[src/rtl/pc_seq_pkg.sv]
// Shared types and helpers for the program-counter sequencer and its return-address stack.
package pc_seq_pkg;

    typedef enum logic [2:0] {
        SRC_RESET,
        SRC_REDIRECT,
        SRC_HOLD,
        SRC_RETURN,
        SRC_TARGET,
        SRC_SEQ
    } pc_src_e;

    // Bits needed to hold an entry count from 0 up to and including depth.
    function automatic int unsigned ras_cnt_w(input int unsigned depth);
        return unsigned'($clog2(depth + 1));
    endfunction

endpackage

[src/rtl/pc_sequencer_if.sv]
// Control/status bundle between the pipeline and the PC sequencer.
interface pc_sequencer_if
    import pc_seq_pkg::*;
#(
    parameter int unsigned WIDTH     = 64,
    parameter int unsigned RAS_DEPTH = 4
);
    localparam int unsigned CW = ras_cnt_w(RAS_DEPTH);

    logic             WriteEn;
    logic             Branch;
    logic             ALUZero;
    logic             Unconditional;
    logic             Link;
    logic             Return;
    logic             Redirect;
    logic [WIDTH-1:0] RedirectPC;
    logic [WIDTH-1:0] SignExtImm;
    logic [WIDTH-1:0] PC;
    logic             Taken;
    logic             RasUnderflow;
    logic [CW-1:0]    RasCount;
    logic             RasEmpty;
    logic             RasFull;

    modport master (
        output WriteEn, Branch, ALUZero, Unconditional, Link, Return,
               Redirect, RedirectPC, SignExtImm,
        input  PC, Taken, RasUnderflow, RasCount, RasEmpty, RasFull
    );

    modport slave (
        input  WriteEn, Branch, ALUZero, Unconditional, Link, Return,
               Redirect, RedirectPC, SignExtImm,
        output PC, Taken, RasUnderflow, RasCount, RasEmpty, RasFull
    );

endinterface

[src/rtl/ras_stack.sv]
// Circular return-address stack; a full push overwrites the oldest entry.
module ras_stack
    import pc_seq_pkg::*;
#(
    parameter int unsigned WIDTH     = 64,
    parameter int unsigned RAS_DEPTH = 4
) (
    input  logic                               Clk,
    input  logic                               Reset,
    input  logic                               Push,
    input  logic                               Pop,
    input  logic [WIDTH-1:0]                   PushData,
    output logic [WIDTH-1:0]                   Top,
    output logic [ras_cnt_w(RAS_DEPTH)-1:0]    Count,
    output logic                               Empty,
    output logic                               Full
);
    localparam int unsigned CW = ras_cnt_w(RAS_DEPTH);
    localparam int unsigned PW = $clog2(RAS_DEPTH);

    logic [WIDTH-1:0] mem_q [RAS_DEPTH];
    logic [PW-1:0]    ptr_q, ptr_d, wr_idx;
    logic [CW-1:0]    cnt_q, cnt_d;
    logic             wr_en;

    // Push+Pop together rewrites the top slot in place; pointer wrap is free (power-of-two depth).
    always_comb begin
        ptr_d  = ptr_q;
        cnt_d  = cnt_q;
        wr_en  = 1'b0;
        wr_idx = ptr_q;
        if (Push && Pop) begin
            wr_en = 1'b1;
            if (cnt_q == CW'(0)) cnt_d = CW'(1);
        end else if (Push) begin
            ptr_d  = ptr_q + PW'(1);
            wr_idx = ptr_q + PW'(1);
            wr_en  = 1'b1;
            if (cnt_q != CW'(RAS_DEPTH)) cnt_d = cnt_q + CW'(1);
        end else if (Pop && (cnt_q != CW'(0))) begin
            ptr_d = ptr_q - PW'(1);
            cnt_d = cnt_q - CW'(1);
        end
    end

    always_ff @(posedge Clk) begin
        if (Reset) begin
            ptr_q <= '0;
            cnt_q <= '0;
        end else begin
            ptr_q <= ptr_d;
            cnt_q <= cnt_d;
        end
    end

    // Storage is deliberately left uncleared by reset.
    always_ff @(posedge Clk) begin
        if (!Reset && wr_en) mem_q[wr_idx] <= PushData;
    end

    assign Top   = mem_q[ptr_q];
    assign Count = cnt_q;
    assign Empty = (cnt_q == CW'(0));
    assign Full  = (cnt_q == CW'(RAS_DEPTH));

endmodule

[src/rtl/pc_sequencer.sv]
// PC register with priority next-PC selection, PC-relative target adder and return-address stack.
module pc_sequencer
    import pc_seq_pkg::*;
#(
    parameter int unsigned      WIDTH        = 64,
    parameter int unsigned      INSTR_BYTES  = 4,
    parameter int unsigned      IMM_SHIFT    = 2,
    parameter logic [WIDTH-1:0] RESET_VECTOR = '0,
    parameter int unsigned      RAS_DEPTH    = 4
) (
    input  logic           Clk,
    input  logic           Reset,
    pc_sequencer_if.slave  bus
);
    localparam int unsigned CW = ras_cnt_w(RAS_DEPTH);

    logic [WIDTH-1:0] pc_q, pc_d;
    logic [WIDTH-1:0] seq_pc, tgt_pc, ras_top;
    logic             taken_q, taken_d;
    logic             unf_q, unf_d;
    logic             push, pop;
    logic             ras_empty, ras_full;
    logic [CW-1:0]    ras_count;
    pc_src_e          src;

    assign seq_pc = pc_q + WIDTH'(INSTR_BYTES);
    assign tgt_pc = pc_q + (bus.SignExtImm << IMM_SHIFT);

    // Priority decode: reset > redirect > stall > return > taken target > sequential.
    always_comb begin
        src   = SRC_SEQ;
        unf_d = 1'b0;
        push  = 1'b0;
        pop   = 1'b0;
        if (Reset) begin
            src = SRC_RESET;
        end else if (bus.Redirect) begin
            src = SRC_REDIRECT;
        end else if (!bus.WriteEn) begin
            src = SRC_HOLD;
        end else begin
            push = bus.Link;
            if (bus.Return) begin
                pop   = !ras_empty;
                unf_d = ras_empty;
                src   = ras_empty ? SRC_SEQ : SRC_RETURN;
            end else if (bus.Link || bus.Unconditional || (bus.Branch && bus.ALUZero)) begin
                src = SRC_TARGET;
            end
        end
    end

    always_comb begin
        pc_d    = seq_pc;
        taken_d = 1'b0;
        case (src)
            SRC_RESET:    pc_d = RESET_VECTOR;
            SRC_REDIRECT: begin pc_d = bus.RedirectPC; taken_d = 1'b1; end
            SRC_HOLD:     pc_d = pc_q;
            SRC_RETURN:   begin pc_d = ras_top;        taken_d = 1'b1; end
            SRC_TARGET:   begin pc_d = tgt_pc;         taken_d = 1'b1; end
            default:      pc_d = seq_pc;
        endcase
    end

    always_ff @(posedge Clk) begin
        if (Reset) begin
            pc_q    <= RESET_VECTOR;
            taken_q <= 1'b0;
            unf_q   <= 1'b0;
        end else begin
            pc_q    <= pc_d;
            taken_q <= taken_d;
            unf_q   <= unf_d;
        end
    end

    ras_stack #(
        .WIDTH     (WIDTH),
        .RAS_DEPTH (RAS_DEPTH)
    ) u_ras (
        .Clk      (Clk),
        .Reset    (Reset),
        .Push     (push),
        .Pop      (pop),
        .PushData (seq_pc),
        .Top      (ras_top),
        .Count    (ras_count),
        .Empty    (ras_empty),
        .Full     (ras_full)
    );

    assign bus.PC           = pc_q;
    assign bus.Taken        = taken_q;
    assign bus.RasUnderflow = unf_q;
    assign bus.RasCount     = ras_count;
    assign bus.RasEmpty     = ras_empty;
    assign bus.RasFull      = ras_full;

endmodule
[src/flat_wrapper.sv]
// flat-port wrapper written by rule: the top's interface ports become plain ports
module pc_sequencer_flat import pc_seq_pkg::*;
#(
    parameter int unsigned      WIDTH        = 64,
    parameter int unsigned      INSTR_BYTES  = 4,
    parameter int unsigned      IMM_SHIFT    = 2,
    parameter logic [WIDTH-1:0] RESET_VECTOR = '0,
    parameter int unsigned      RAS_DEPTH    = 4
)
  (Clk, Reset, bus_WriteEn, bus_Branch, bus_ALUZero, bus_Unconditional, bus_Link, bus_Return, bus_Redirect, bus_RedirectPC, bus_SignExtImm, bus_PC, bus_Taken, bus_RasUnderflow, bus_RasCount, bus_RasEmpty, bus_RasFull);
  pc_sequencer_if #(.WIDTH(WIDTH), .RAS_DEPTH(RAS_DEPTH)) bus_i ();
  input  logic Clk;
  input  logic Reset;
  input wire logic [$bits(bus_i.WriteEn)-1:0] bus_WriteEn;
  input wire logic [$bits(bus_i.Branch)-1:0] bus_Branch;
  input wire logic [$bits(bus_i.ALUZero)-1:0] bus_ALUZero;
  input wire logic [$bits(bus_i.Unconditional)-1:0] bus_Unconditional;
  input wire logic [$bits(bus_i.Link)-1:0] bus_Link;
  input wire logic [$bits(bus_i.Return)-1:0] bus_Return;
  input wire logic [$bits(bus_i.Redirect)-1:0] bus_Redirect;
  input wire logic [$bits(bus_i.RedirectPC)-1:0] bus_RedirectPC;
  input wire logic [$bits(bus_i.SignExtImm)-1:0] bus_SignExtImm;
  output wire logic [$bits(bus_i.PC)-1:0] bus_PC;
  output wire logic [$bits(bus_i.Taken)-1:0] bus_Taken;
  output wire logic [$bits(bus_i.RasUnderflow)-1:0] bus_RasUnderflow;
  output wire logic [$bits(bus_i.RasCount)-1:0] bus_RasCount;
  output wire logic [$bits(bus_i.RasEmpty)-1:0] bus_RasEmpty;
  output wire logic [$bits(bus_i.RasFull)-1:0] bus_RasFull;
  assign bus_i.WriteEn = bus_WriteEn;
  assign bus_i.Branch = bus_Branch;
  assign bus_i.ALUZero = bus_ALUZero;
  assign bus_i.Unconditional = bus_Unconditional;
  assign bus_i.Link = bus_Link;
  assign bus_i.Return = bus_Return;
  assign bus_i.Redirect = bus_Redirect;
  assign bus_i.RedirectPC = bus_RedirectPC;
  assign bus_i.SignExtImm = bus_SignExtImm;
  assign bus_PC = bus_i.PC;
  assign bus_Taken = bus_i.Taken;
  assign bus_RasUnderflow = bus_i.RasUnderflow;
  assign bus_RasCount = bus_i.RasCount;
  assign bus_RasEmpty = bus_i.RasEmpty;
  assign bus_RasFull = bus_i.RasFull;
  pc_sequencer #(.WIDTH(WIDTH), .INSTR_BYTES(INSTR_BYTES), .IMM_SHIFT(IMM_SHIFT), .RESET_VECTOR(RESET_VECTOR), .RAS_DEPTH(RAS_DEPTH)) u_core (.Clk(Clk), .Reset(Reset), .bus(bus_i));
endmodule
[config.mk]
export PLATFORM = ihp-sg13g2
export DESIGN_NAME = pc_sequencer_flat
export DESIGN_NICKNAME = d
export VERILOG_FILES = /design/src/rtl/pc_seq_pkg.sv /design/src/rtl/pc_sequencer_if.sv /design/src/rtl/ras_stack.sv /design/src/rtl/pc_sequencer.sv /design/src/flat_wrapper.sv
export SDC_FILE = /design/constraint.sdc
export NUM_CORES = 1
export LEC_CHECK = 0
export BUFFER_PORTS_ARGS = -buffer_cell sg13g2_buf_2
export CORE_MARGIN = 22
export CORE_UTILIZATION = 61
export DETAILED_ROUTE_END_ITERATION = 8
export HOLD_SLACK_MARGIN = 0.15
export MAX_ROUTING_LAYER = Metal4
export PLACE_DENSITY = 0.83
export SKIP_CTS_REPAIR_TIMING = 1
export SLEW_MARGIN = 20
export SYNTH_ARGS = -nofsm -noshare
export SYNTH_HDL_FRONTEND = slang
export SYNTH_HIERARCHICAL = 1
export SYNTH_SLANG_ARGS = --single-unit
[constraint.sdc]
create_clock -name Clk -period 3.45 [get_ports Clk]
set_clock_uncertainty 0.15 [all_clocks]
set_input_delay 0.1725 -clock Clk [delete_from_list [all_inputs] [get_ports Clk]]
set_output_delay 0.1725 -clock Clk [all_outputs]
set_load 0.02 [all_outputs]
==> summary.md, run 1 <==
| Metric | Value |
|---|---|
| Pwr dens | `222 nW/µm²` |
| Reg area | `16100 µm²` |
| Tapcells inserted | `0` |
| Busiest grt layer | `Metal2` |
| First-pass GRT wire length | `129 mm` |
| Vias per Instance | `6.72` |
| # DRC | `0` |
| Num ports | `208` |
| Top_reg_cell synth | `dfrbpq_1` |
| Delay-heaviest family, CP | `simple AND/OR/NAND/NOR gates` |
| WL/cell | `32.6 µm` |
| Synthesized flop and latch total | `329` |
| CTS Buffer Depth | `3` |
| Ant. Diodes | `0` |
| Max-fanout violation count | `0` |
| WL final | `88.6 mm` |
| Mux cell area share after synthesis | `19.1%` |
| Proportion of layout cells with a drive suffix above 1 | `10.9%` |
| Critical Path Slowest Stage Cell | `and4_1` |
| Starting density of the core | `61.9%` |
| Clock Tree Root | `buf_8` |
| Clock sink count | `329` |
| Final ANT Viol Nets | `0` |
| Clk slew on worst S/H paths | `30 ps` |
| Synth area leader | `dfrbpq_1` |
| Fmax | `306 MHz` |
| Slew HR | `74.8%` |
| Critical Path AT | `3310 ps` |
| Switching Power | `1900 µW` |
| CTS tree | `built` |
| CTS Buf Count | `51` |
| Routability congestion estimate | `0.696` |
| Simple-gate share of the synthesized area | `12.1%` |
| Rows | `65` |
| Mapped Cells | `2042` |
| Xor and xnor area share after synthesis | `6.83%` |
| Crit share post-route | `94.7%` |
| Clock power share | `33.9%` |
| Peak VDD IR | `0.00691 V` |
| Die Span Y | `293 µm` |
| DIE AREA | `85900 µm²` |
| Top cells by area, synth | `dfrbpq_1, mux2_1, mux4_1` |
| Fraction of power consumed by sequential logic | `55.0%` |
| WP data required | `3490 ps` |
| WP buf/inv | `0` |
| Synth top area share | `42.6%` |
| Switching share of power | `18.9%` |
| Setup TNS Final | `0 ps` |
| Max Cap Viol | `0` |
| Critical path cell sequence | `and4_1 -> nand4_1 -> nor3_2 -> nand4_1 -> or3_1 -> nor4_2 -> and4_1 -> nand3_1 -> nor2_2 -> and2_2 -> xor2_1 -> a221oi_1 -> nor3_2` |
| Vias in the first global route | `17500` |
| Critical Setup Path Class | `reg2reg` |
| Worst min path class | `in2reg` |
| Drt first-iter violations | `1448` |
| Mapped cell area | `37800 µm²` |
| Routing usage on Metal3 | `19.7%` |
| Final net count | `2853` |
| Initial antenna violation count | `0` |
| Port Buf Inserts | `205` |
| Slew Limit Fails | `0` |
| Sequential cell area fraction in the yosys report | `42.6%` |
| Die width | `293 µm` |
| Final setup violation count | `0` |
| Internal Power | `8150 µW` |
| Gr ovfl total | `0` |
| Worst path max stage delay | `300 ps` |
| Drt pass-1 iters | `7` |
| CTS H-tree lvls | `3` |
| Total global-route track usage | `17.7%` |
| Main combinational cell family by area after synthesis | `multiplexers` |
| Worst-path maximum fanout | `8` |
| # fillers | `2498` |
| Worst skew pair latency | `320 ps` |
| Core Area | `61100 µm²` |
| Metal2 Use GR | `32.3%` |
| Setup crit end kind | `flip-flop` |
| Fin. Hold Viols | `0` |
| Hpwl dp | `67.3 mm` |
| Metal4 Resource Use GR | `0.569%` |
| Comb pwr share | `11.1%` |
| P&R area growth vs syn | `19.6%` |
| Vias | `18300` |
| Synth warnings | `5` |
| Post-layout min period | `3270 ps` |
| Status | `finished clean` |
| Area of the multi-input gates | `18900 µm²` |
| Maximum number of pins on one net before global-route repair | `9` |
| Compound-gate portion of the synthesized area | `12.0%` |
| Unique masters post-synth | `40` |
| Crit start category | `flip-flop` |
| Syn_area_per_cell | `18.5 µm²` |
| Leak Pwr | `1.32 µW` |
| Power consumption | `10100 µW` |
| Worst slew pin tran | `632 ps` |
## worst paths after layout
kind	slack (ps)	depth (start not counted)	end	start
max	180	13	u_core/bus.PC[63]$_SDFFE_PP0N_	u_core/bus.PC[4]$_SDFFE_PP0N_
min	140	5	u_core/bus.PC[44]$_SDFFE_PP0N_	bus_SignExtImm[42]
max reg2reg	180	13	u_core/bus.PC[63]$_SDFFE_PP0N_	u_core/bus.PC[4]$_SDFFE_PP0N_
min reg2reg	170	1	u_core/u_ras/mem_q[2][32]$_DFFE_PP_	u_core/u_ras/mem_q[2][32]$_DFFE_PP_
## through the flow
stage	cells	hold WS [ps]	setup WS, ps	util [%]	area [µm²]
after CTS	2616	-145	215	71.2	43500
after global placement	2557	158	304	67.2	41100
after detailed placement	2557	160	231	67.2	41100
final	2722	141	182	74.1	45300
after floorplan	2369	118	742	-	40200
after global routing	2722	150	-6.60	74.1	45300
## power by group through the flow
| stage | registers (µW) | logic (µW) | clock network, µW |
|---|---|---|---|
| floorplan | 5540 | 720 | 0 |
| global route | 5540 | 1200 | 3540 |
| finish | 5530 | 1120 | 3410 |
| detailed placement | 5570 | 990 | 0 |
| CTS | 5520 | 1000 | 3410 |
| global placement | 5560 | 963 | 0 |
## sequential cells by signal (all words and copies together) (netlist names), named ones only
name / cells
u_core/bus.RasUnderflow: 1
u_core/u_ras/ptr_q: 2
u_core/u_ras/mem_q: 256
u_core/bus.PC: 64
u_core/bus.Taken: 1
u_core/u_ras/Count: 3
## cells in the mapped netlist, types with 5 or more instances
cell / n
nor3_2: 5
nand3_1: 33
a21oi_1: 102
buf_8: 30
mux4_1: 64
nand4_1: 21
inv_1: 90
nor2b_1: 22
a22oi_1: 22
and2_1: 42
nor4_1: 15
nand2_1: 107
and3_1: 6
buf_1: 121
a21o_1: 40
mux2_1: 264
dfrbpq_1: 329
a221oi_1: 127
nor3_1: 47
o21ai_1: 112
xor2_1: 58
nand2b_1: 22
buf_4: 6
buf_2: 27
nor2_1: 134
buf_16: 8
and4_1: 7
or2_1: 28
xnor2_1: 120
or3_1: 12
## cells by family (layout without fill, tap and decap cells)
| kind of cell | after synthesis | in the layout |
|---|---|---|
| AOI/OAI and AO/OA | 404 | 404 |
| xor gates and xnor gates | 178 | 178 |
| buffers and inverters | 283 | 636 |
| DFF | 329 | 329 |
| muxes | 328 | 328 |
| other | 2 | 329 |
| and+or+nand+nor | 518 | 518 |
## worst register-to-register path: cells and delay by family, from the launching register on
family / cells / stage delay, ps
AOI/OAI and AO/OA: 1 / 150
xor gates and xnor gates: 1 / 210
DFF: 1 / 270
and+or+nand+nor: 11 / 2360
## routing by layer
layer | vias to the layer above | share of wire, % | wire, µm
Metal1 | 8675 | - | -
Metal2 | 8667 | 51 | 45100
Metal3 | 952 | 42 | 37100
Metal4 | 0 | 7.2 | 6420
Metal5 | - | 0 | 0
## cell usage in the layout, fill, tap and decap left out, types with 6 or more instances in the layout
cell type      synthesis  layout
a21o_1                40      40
a21oi_1              102     101
a221oi_1             127     127
a22oi_1               22      22
and2_1                42      42
and3_1                 6       6
and4_1                 7       7
buf_1                121     161
buf_16                 8      49
buf_2                 27     219
buf_8                 30       9
dfrbpq_1             329     329
dlygate4sd3_1          0     106
inv_1                 90      91
mux2_1               264     264
mux4_1                64      64
nand2_1              107     107
nand2b_1              22      22
nand3_1               33      33
nand4_1               21      21
nor2_1               134     134
nor2b_1               22      22
nor3_1                47      47
nor4_1                15      15
o21ai_1              112     112
or2_1                 28      28
or3_1                 12      12
tiehi                  2     329
xnor2_1              120     120
xor2_1                58      58
## layout make-up
cell class / count / area share (%)
multi-input combinational: 1428 / 41.8
sequential: 329 / 35.6
timing repair buffer: 486 / 10.8
clock buffer: 58 / 5.38
tie: 329 / 5.28
inverter: 91 / 1.10
clock inverter: 1 / 0.0120
Note: power is estimated with default switching activity, not from simulation.
==> inputs of run 2 (changes only) <==
==> constraint.sdc (replaced) <==
create_clock -name Clk -period 3.31 [get_ports Clk]
set_clock_uncertainty 0.15 [all_clocks]
set_input_delay 0.331 -clock Clk [delete_from_list [all_inputs] [get_ports Clk]]
set_output_delay 0.331 -clock Clk [all_outputs]
set_load 0.02 [all_outputs]
==> run 2 against run 1 <==
Net effect:
- clock power increased by 4%
- worst hold slack gained 23 ps
- die area is the same
- routed wire length decreased by 1.4%
- count of clock-buffer cells in the layout stayed put
- maximum frequency grew 3.9%
- utilization down 2.3 points
- critical path type unchanged
- largest power group unchanged
==> summary.md, run 2 (synthesis results as in run 1) <==
| Metric | Value |
|---|---|
| P&R area growth vs syn | `15.8%` |
| Max-fanout violation count | `0` |
| Delay-heaviest family, CP | `simple AND/OR/NAND/NOR gates` |
| WP buf/inv | `1` |
| Leak Pwr | `1.37 µW` |
| Final setup violation count | `0` |
| Crit share post-route | `95.1%` |
| Worst path max stage delay | `300 ps` |
| Worst slew pin tran | `655 ps` |
| Pre-CTS setup slack | `106 ps` |
| Port Buf Inserts | `205` |
| Core Area | `61100 µm²` |
| Clock Tree Root | `buf_8` |
| Vias | `17900` |
| Clk slew on worst S/H paths | `30 ps` |
| Maximum number of pins on one net before global-route repair | `9` |
| Fraction of power consumed by sequential logic | `55.4%` |
| Proportion of layout cells with a drive suffix above 1 | `11.4%` |
| DIE AREA | `85900 µm²` |
| Worst-path maximum fanout | `8` |
| Crit path from | `u_core/bus.PC[4]$_SDFFE_PP0N_` |
| Ant. Diodes | `0` |
| Comb pwr share | `10.5%` |
| Cell Area, Placed | `41200 µm²` |
| WL/cell | `33.1 µm` |
| Pwr dens | `237 nW/µm²` |
| Worst skew pair latency | `330 ps` |
| Vias in the first global route | `17700` |
| Peak VDD IR | `0.00453 V` |
| Worst r2r src | `u_core/bus.PC[4]$_SDFFE_PP0N_` |
| Initial antenna violation count | `0` |
| Worst setup endpoint | `u_core/bus.PC[63]$_SDFFE_PP0N_` |
| Switching Power | `1970 µW` |
| Routability congestion estimate | `0.713` |
| First-pass GRT wire length | `131 mm` |
| Critical Path Slowest Stage Cell | `and4_1` |
| Critical Setup Path Class | `reg2reg` |
| CTS H-tree lvls | `3` |
| Gr ovfl total | `0` |
| Slew HR | `73.9%` |
| Final non-filler cell total | `2641` |
| RSZ-0062 raised after global routing | `false` |
| Most frequent cells in the layout | `dfrbpq_1, tiehi, mux2_1, buf_2, buf_1` |
| Post-route cell area | `43800 µm²` |
| FF-to-FF End | `u_core/bus.PC[63]$_SDFFE_PP0N_` |
| Drt pass-1 iters | `5` |
| Clock sink count | `329` |
| Tapcells inserted | `0` |
| Critical Path AT | `3180 ps` |
| Max Cap Viol | `0` |
| Max FFs per register | `256` |
| Num ports | `208` |
| Worst reg2reg path depth | `14` |
| Starting density of the core | `61.9%` |
| Final net count | `2772` |
| Die width | `293 µm` |
| Vias per Instance | `6.76` |
| # DRC | `0` |
| Total global-route track usage | `18.1%` |
| Post-layout min period | `3150 ps` |
| Reg2Reg Setup Slack | `160 ps` |
| Final WS setup | `163 ps` |
| CP Depth | `14` |
| Placed insts | `2570` |
| Crit start category | `flip-flop` |
| Final ANT Viol Nets | `0` |
| Die Span Y | `293 µm` |
| Clock power share | `34.2%` |
| Internal Power | `8430 µW` |
| Fin. Hold Viols | `0` |
| Critical path cell sequence | `and4_1 -> nand4_1 -> nor3_2 -> nand4_1 -> buf_4 -> or3_1 -> nor4_2 -> and4_1 -> nand3_1 -> nor2_2 -> and2_2 -> xor2_1 -> a221oi_1 -> nor3_2` |
| Fmax | `318 MHz` |
| Setup crit end kind | `flip-flop` |
| Status | `finished clean` |
| CTS Buffer Depth | `3` |
| Drt first-iter violations | `1346` |
| Switching share of power | `18.9%` |
| Worst min path class | `reg2reg` |
| CTS tree | `built` |
| Hpwl dp | `68.5 mm` |
| Fin Hold WS | `164 ps` |
| Rows | `65` |
| WP data required | `3350 ps` |
| WL final | `87.4 mm` |
| CTS Buf Count | `51` |
| Setup TNS Final | `0 ps` |
| Largest reg by FF count | `u_core/u_ras/mem_q` |
| Slew Limit Fails | `0` |
## run 2: changes by cell type in the layout (fill, tap and decap cells not counted), sizes merged
cell         before  now
buf             438  452
dlygate4sd3     106   11
## run 2: through the flow
step | total power [µW] | utilization, %
5_1_grt | 10600 | 71.7
3_5_place_dp | 6840 | 67.4
3_3_place_gp | 6800 | 67.4
4_1_cts | 10400 | 71.4
6_report | 10400 | 71.7
2_1_floorplan | 6520 | -
## run 2: worst min-delay path by stage
stage	startpoint	endpoint	slack, ps	cells past startpoint
final	u_core/u_ras/mem_q[3][26]$_DFFE_PP_	u_core/u_ras/mem_q[3][26]$_DFFE_PP_	160	1
after global routing	bus_RedirectPC[50]	u_core/bus.PC[50]$_SDFFE_PP0N_	150	5
after floorplan	u_core/u_ras/mem_q[1][10]$_DFFE_PP_	u_core/u_ras/mem_q[1][10]$_DFFE_PP_	150	1
after detailed placement	u_core/u_ras/mem_q[2][34]$_DFFE_PP_	u_core/u_ras/mem_q[2][34]$_DFFE_PP_	160	1
after CTS	bus_Return	u_core/bus.RasUnderflow$_SDFF_PP0_	10	2
after global placement	u_core/u_ras/mem_q[1][47]$_DFFE_PP_	u_core/u_ras/mem_q[1][47]$_DFFE_PP_	160	1
## run 2: per-layer routing
layer / global-route usage, % / wire length, µm / vias up / share of wire [%]
Metal3: 19.7 / 36800 / 842 / 42
Metal1: - / - / 8532 / -
Metal2: 33.1 / 44700 / 8489 / 51
Metal4: 0.967 / 5850 / 0 / 6.7
Metal5: - / 0 / - / 0
## run 2: area by class of cell
type                            instances  area (µm²)
Tie cell                              329        2390
Multi-Input combinational cell       1428       18900
Clock inverter                          1        5.44
Inverter                               91         497
Clock buffer                           58        2430
Fill cell                            2616       17300
Timing Repair Buffer                  405        3450
Sequential cell                       329       16100
## run 2: power groups by stage
stage	Combinational [µW]	Clock (µW)	Sequential (µW)
6_report	1090	3550	5760
5_1_grt	1180	3690	5770
4_1_cts	1050	3550	5760
3_5_place_dp	1040	0	5800
3_3_place_gp	1010	0	5790
2_1_floorplan	751	0	5770
==> inputs of run 3 (changes only) <==
--- a/config.mk
+++ b/config.mk
@@ -11,7 +11,7 @@
 export DETAILED_ROUTE_END_ITERATION = 8
 export HOLD_SLACK_MARGIN = 0.15
 export MAX_ROUTING_LAYER = Metal4
-export PLACE_DENSITY = 0.83
+export PLACE_DENSITY = 0.82
 export SKIP_CTS_REPAIR_TIMING = 1
 export SLEW_MARGIN = 20
 export SYNTH_ARGS = -nofsm -noshare
==> run 3 against run 2 <==
Net effect:
- maximum frequency is 0.49% lower
- via count fell by 1.3%
- sequential share of layout area rose by 0.096 points
- highest routed layer unchanged
- critical path depth unchanged
- critical path type unchanged
- flip-flop and latch count is the same
- register-to-register slack lost 20 ps
- combinational power is essentially flat
==> summary.md, run 3 (synthesis results as in run 1) <==
| Metric | Value |
|---|---|
| Status | `finished clean` |
| Clock sink count | `329` |
| Leak Pwr | `1.37 µW` |
| Switching share of power | `18.9%` |
| Post-layout min period | `3160 ps` |
| Tapcells inserted | `0` |
| Die width | `293 µm` |
| Slew Limit Fails | `0` |
| Power consumption | `10400 µW` |
| Initial antenna violation count | `0` |
| CTS tree | `built` |
| Placed insts | `2561` |
| WP data required | `3360 ps` |
| Starting density of the core | `61.9%` |
| DIE AREA | `85900 µm²` |
| Vias per Instance | `6.70` |
| Comb pwr share | `10.3%` |
| Vias | `17600` |
| Fin. Hold Viols | `0` |
| WL/cell | `32.6 µm` |
| Crit start category | `flip-flop` |
| Clock Tree Root | `buf_8` |
| Final setup violation count | `0` |
| Final ANT Viol Nets | `0` |
| Port Buf Inserts | `205` |
| Crit share post-route | `95.5%` |
| Most frequent cells in the layout | `dfrbpq_1, tiehi, mux2_1, buf_2, buf_1` |
| Final non-filler cell total | `2631` |
| Max Cap Viol | `0` |
| Worst-path maximum fanout | `8` |
| Critical Setup Path Class | `reg2reg` |
| Clk slew on worst S/H paths | `30 ps` |
| Routability congestion estimate | `0.698` |
| Drt pass-1 iters | `5` |
| Internal Power | `8430 µW` |
| Max FFs per register | `256` |
| Peak VDD IR | `0.00311 V` |
| Clock power share | `34.2%` |
| WL final | `85.7 mm` |
| CTS H-tree lvls | `3` |
| Fraction of power consumed by sequential logic | `55.4%` |
| Ant. Diodes | `0` |
| Total global-route track usage | `17.6%` |
| Gr ovfl total | `0` |
| Maximum number of pins on one net before global-route repair | `9` |
| Slew HR | `79.1%` |
| Fmax | `316 MHz` |
| Rows | `65` |
| Setup TNS Final | `0 ps` |
| Largest reg by FF count | `u_core/u_ras/mem_q` |
| P&R area growth vs syn | `15.5%` |
| Final net count | `2762` |
| First-pass GRT wire length | `128 mm` |
| CTS Buf Count | `51` |
| Worst min path class | `in2reg` |
| Hpwl dp | `67.8 mm` |
| Critical Path AT | `3210 ps` |
| Num ports | `208` |
| Drt first-iter violations | `1246` |
| Setup crit end kind | `flip-flop` |
| Pre-CTS setup slack | `47.3 ps` |
| Pwr dens | `238 nW/µm²` |
| Core Area | `61100 µm²` |
| CTS Buffer Depth | `3` |
| Switching Power | `1960 µW` |
| Final WS setup | `148 ps` |
| Vias in the first global route | `17500` |
| Worst slew pin tran | `525 ps` |
| # DRC | `0` |
| Worst skew pair latency | `330 ps` |
| Max-fanout violation count | `0` |
| Proportion of layout cells with a drive suffix above 1 | `11.1%` |
| Die Span Y | `293 µm` |
run 3: area by class of cell:
| cell class | count | area, µm² |
|---|---|---|
| multi-input combinational | 1428 | 18900 |
| timing repair buffer | 395 | 3350 |
| clock buffer | 58 | 2430 |
| inverter | 91 | 497 |
| tie | 329 | 2390 |
| fill | 2660 | 17400 |
| clock inverter | 1 | 5.44 |
| sequential | 329 | 16100 |
run 3: power groups by stage:
stage	sequential [µW]	clock, µW	combinational [µW]
final	5760	3560	1070
after global routing	5770	3690	1160
after CTS	5760	3560	1040
after detailed placement	5800	0	1030
after global placement	5790	0	1000
after floorplan	5770	0	751
run 3: path summary, 6_finish.rpt:
path / cells after the start / slack [ps] / from / to
worst max-delay path: 14 / 150 / u_core/bus.PC[4]$_SDFFE_PP0N_ / u_core/bus.PC[63]$_SDFFE_PP0N_
worst min-delay path: 4 / 170 / bus_SignExtImm[0] / u_core/bus.PC[2]$_SDFFE_PP0N_
worst max register to register: 14 / 150 / u_core/bus.PC[4]$_SDFFE_PP0N_ / u_core/bus.PC[63]$_SDFFE_PP0N_
worst min register to register: 1 / 170 / u_core/u_ras/mem_q[1][45]$_DFFE_PP_ / u_core/u_ras/mem_q[1][45]$_DFFE_PP_
run 3: per-stage QoR:
step                instance area [µm²]  util, %  hold slack (ps)
floorplan                         40200        -              149
global route                      43700     71.5              151
CTS                               43500     71.3             19.0
detailed placement                41100     67.3              160
global placement                  41100     67.3              158
finish                            43700     71.5              166
run 3: per-layer routing:
layer / up-vias / wire [µm] / global-route usage, % / share of wire, %
Metal5: - / 0 / - / 0
Metal2: 8341 / 44000 / 32.0 / 51
Metal3: 796 / 36300 / 19.5 / 42
Metal4: 0 / 5340 / 0.867 / 6.2
Metal1: 8494 / - / - / -
run 3: worst max-delay path: stages, from the launching register on:
cell	delay (ps)
dfrbpq_1	270
and4_1	300
nand4_1	260
nor3_2	170
nand4_1	160
buf_4	120
or3_1	220
nor4_2	190
and4_1	280
nand3_1	180
nor2_2	120
and2_2	140
xor2_1	230
a221oi_1	160
nor3_2	90
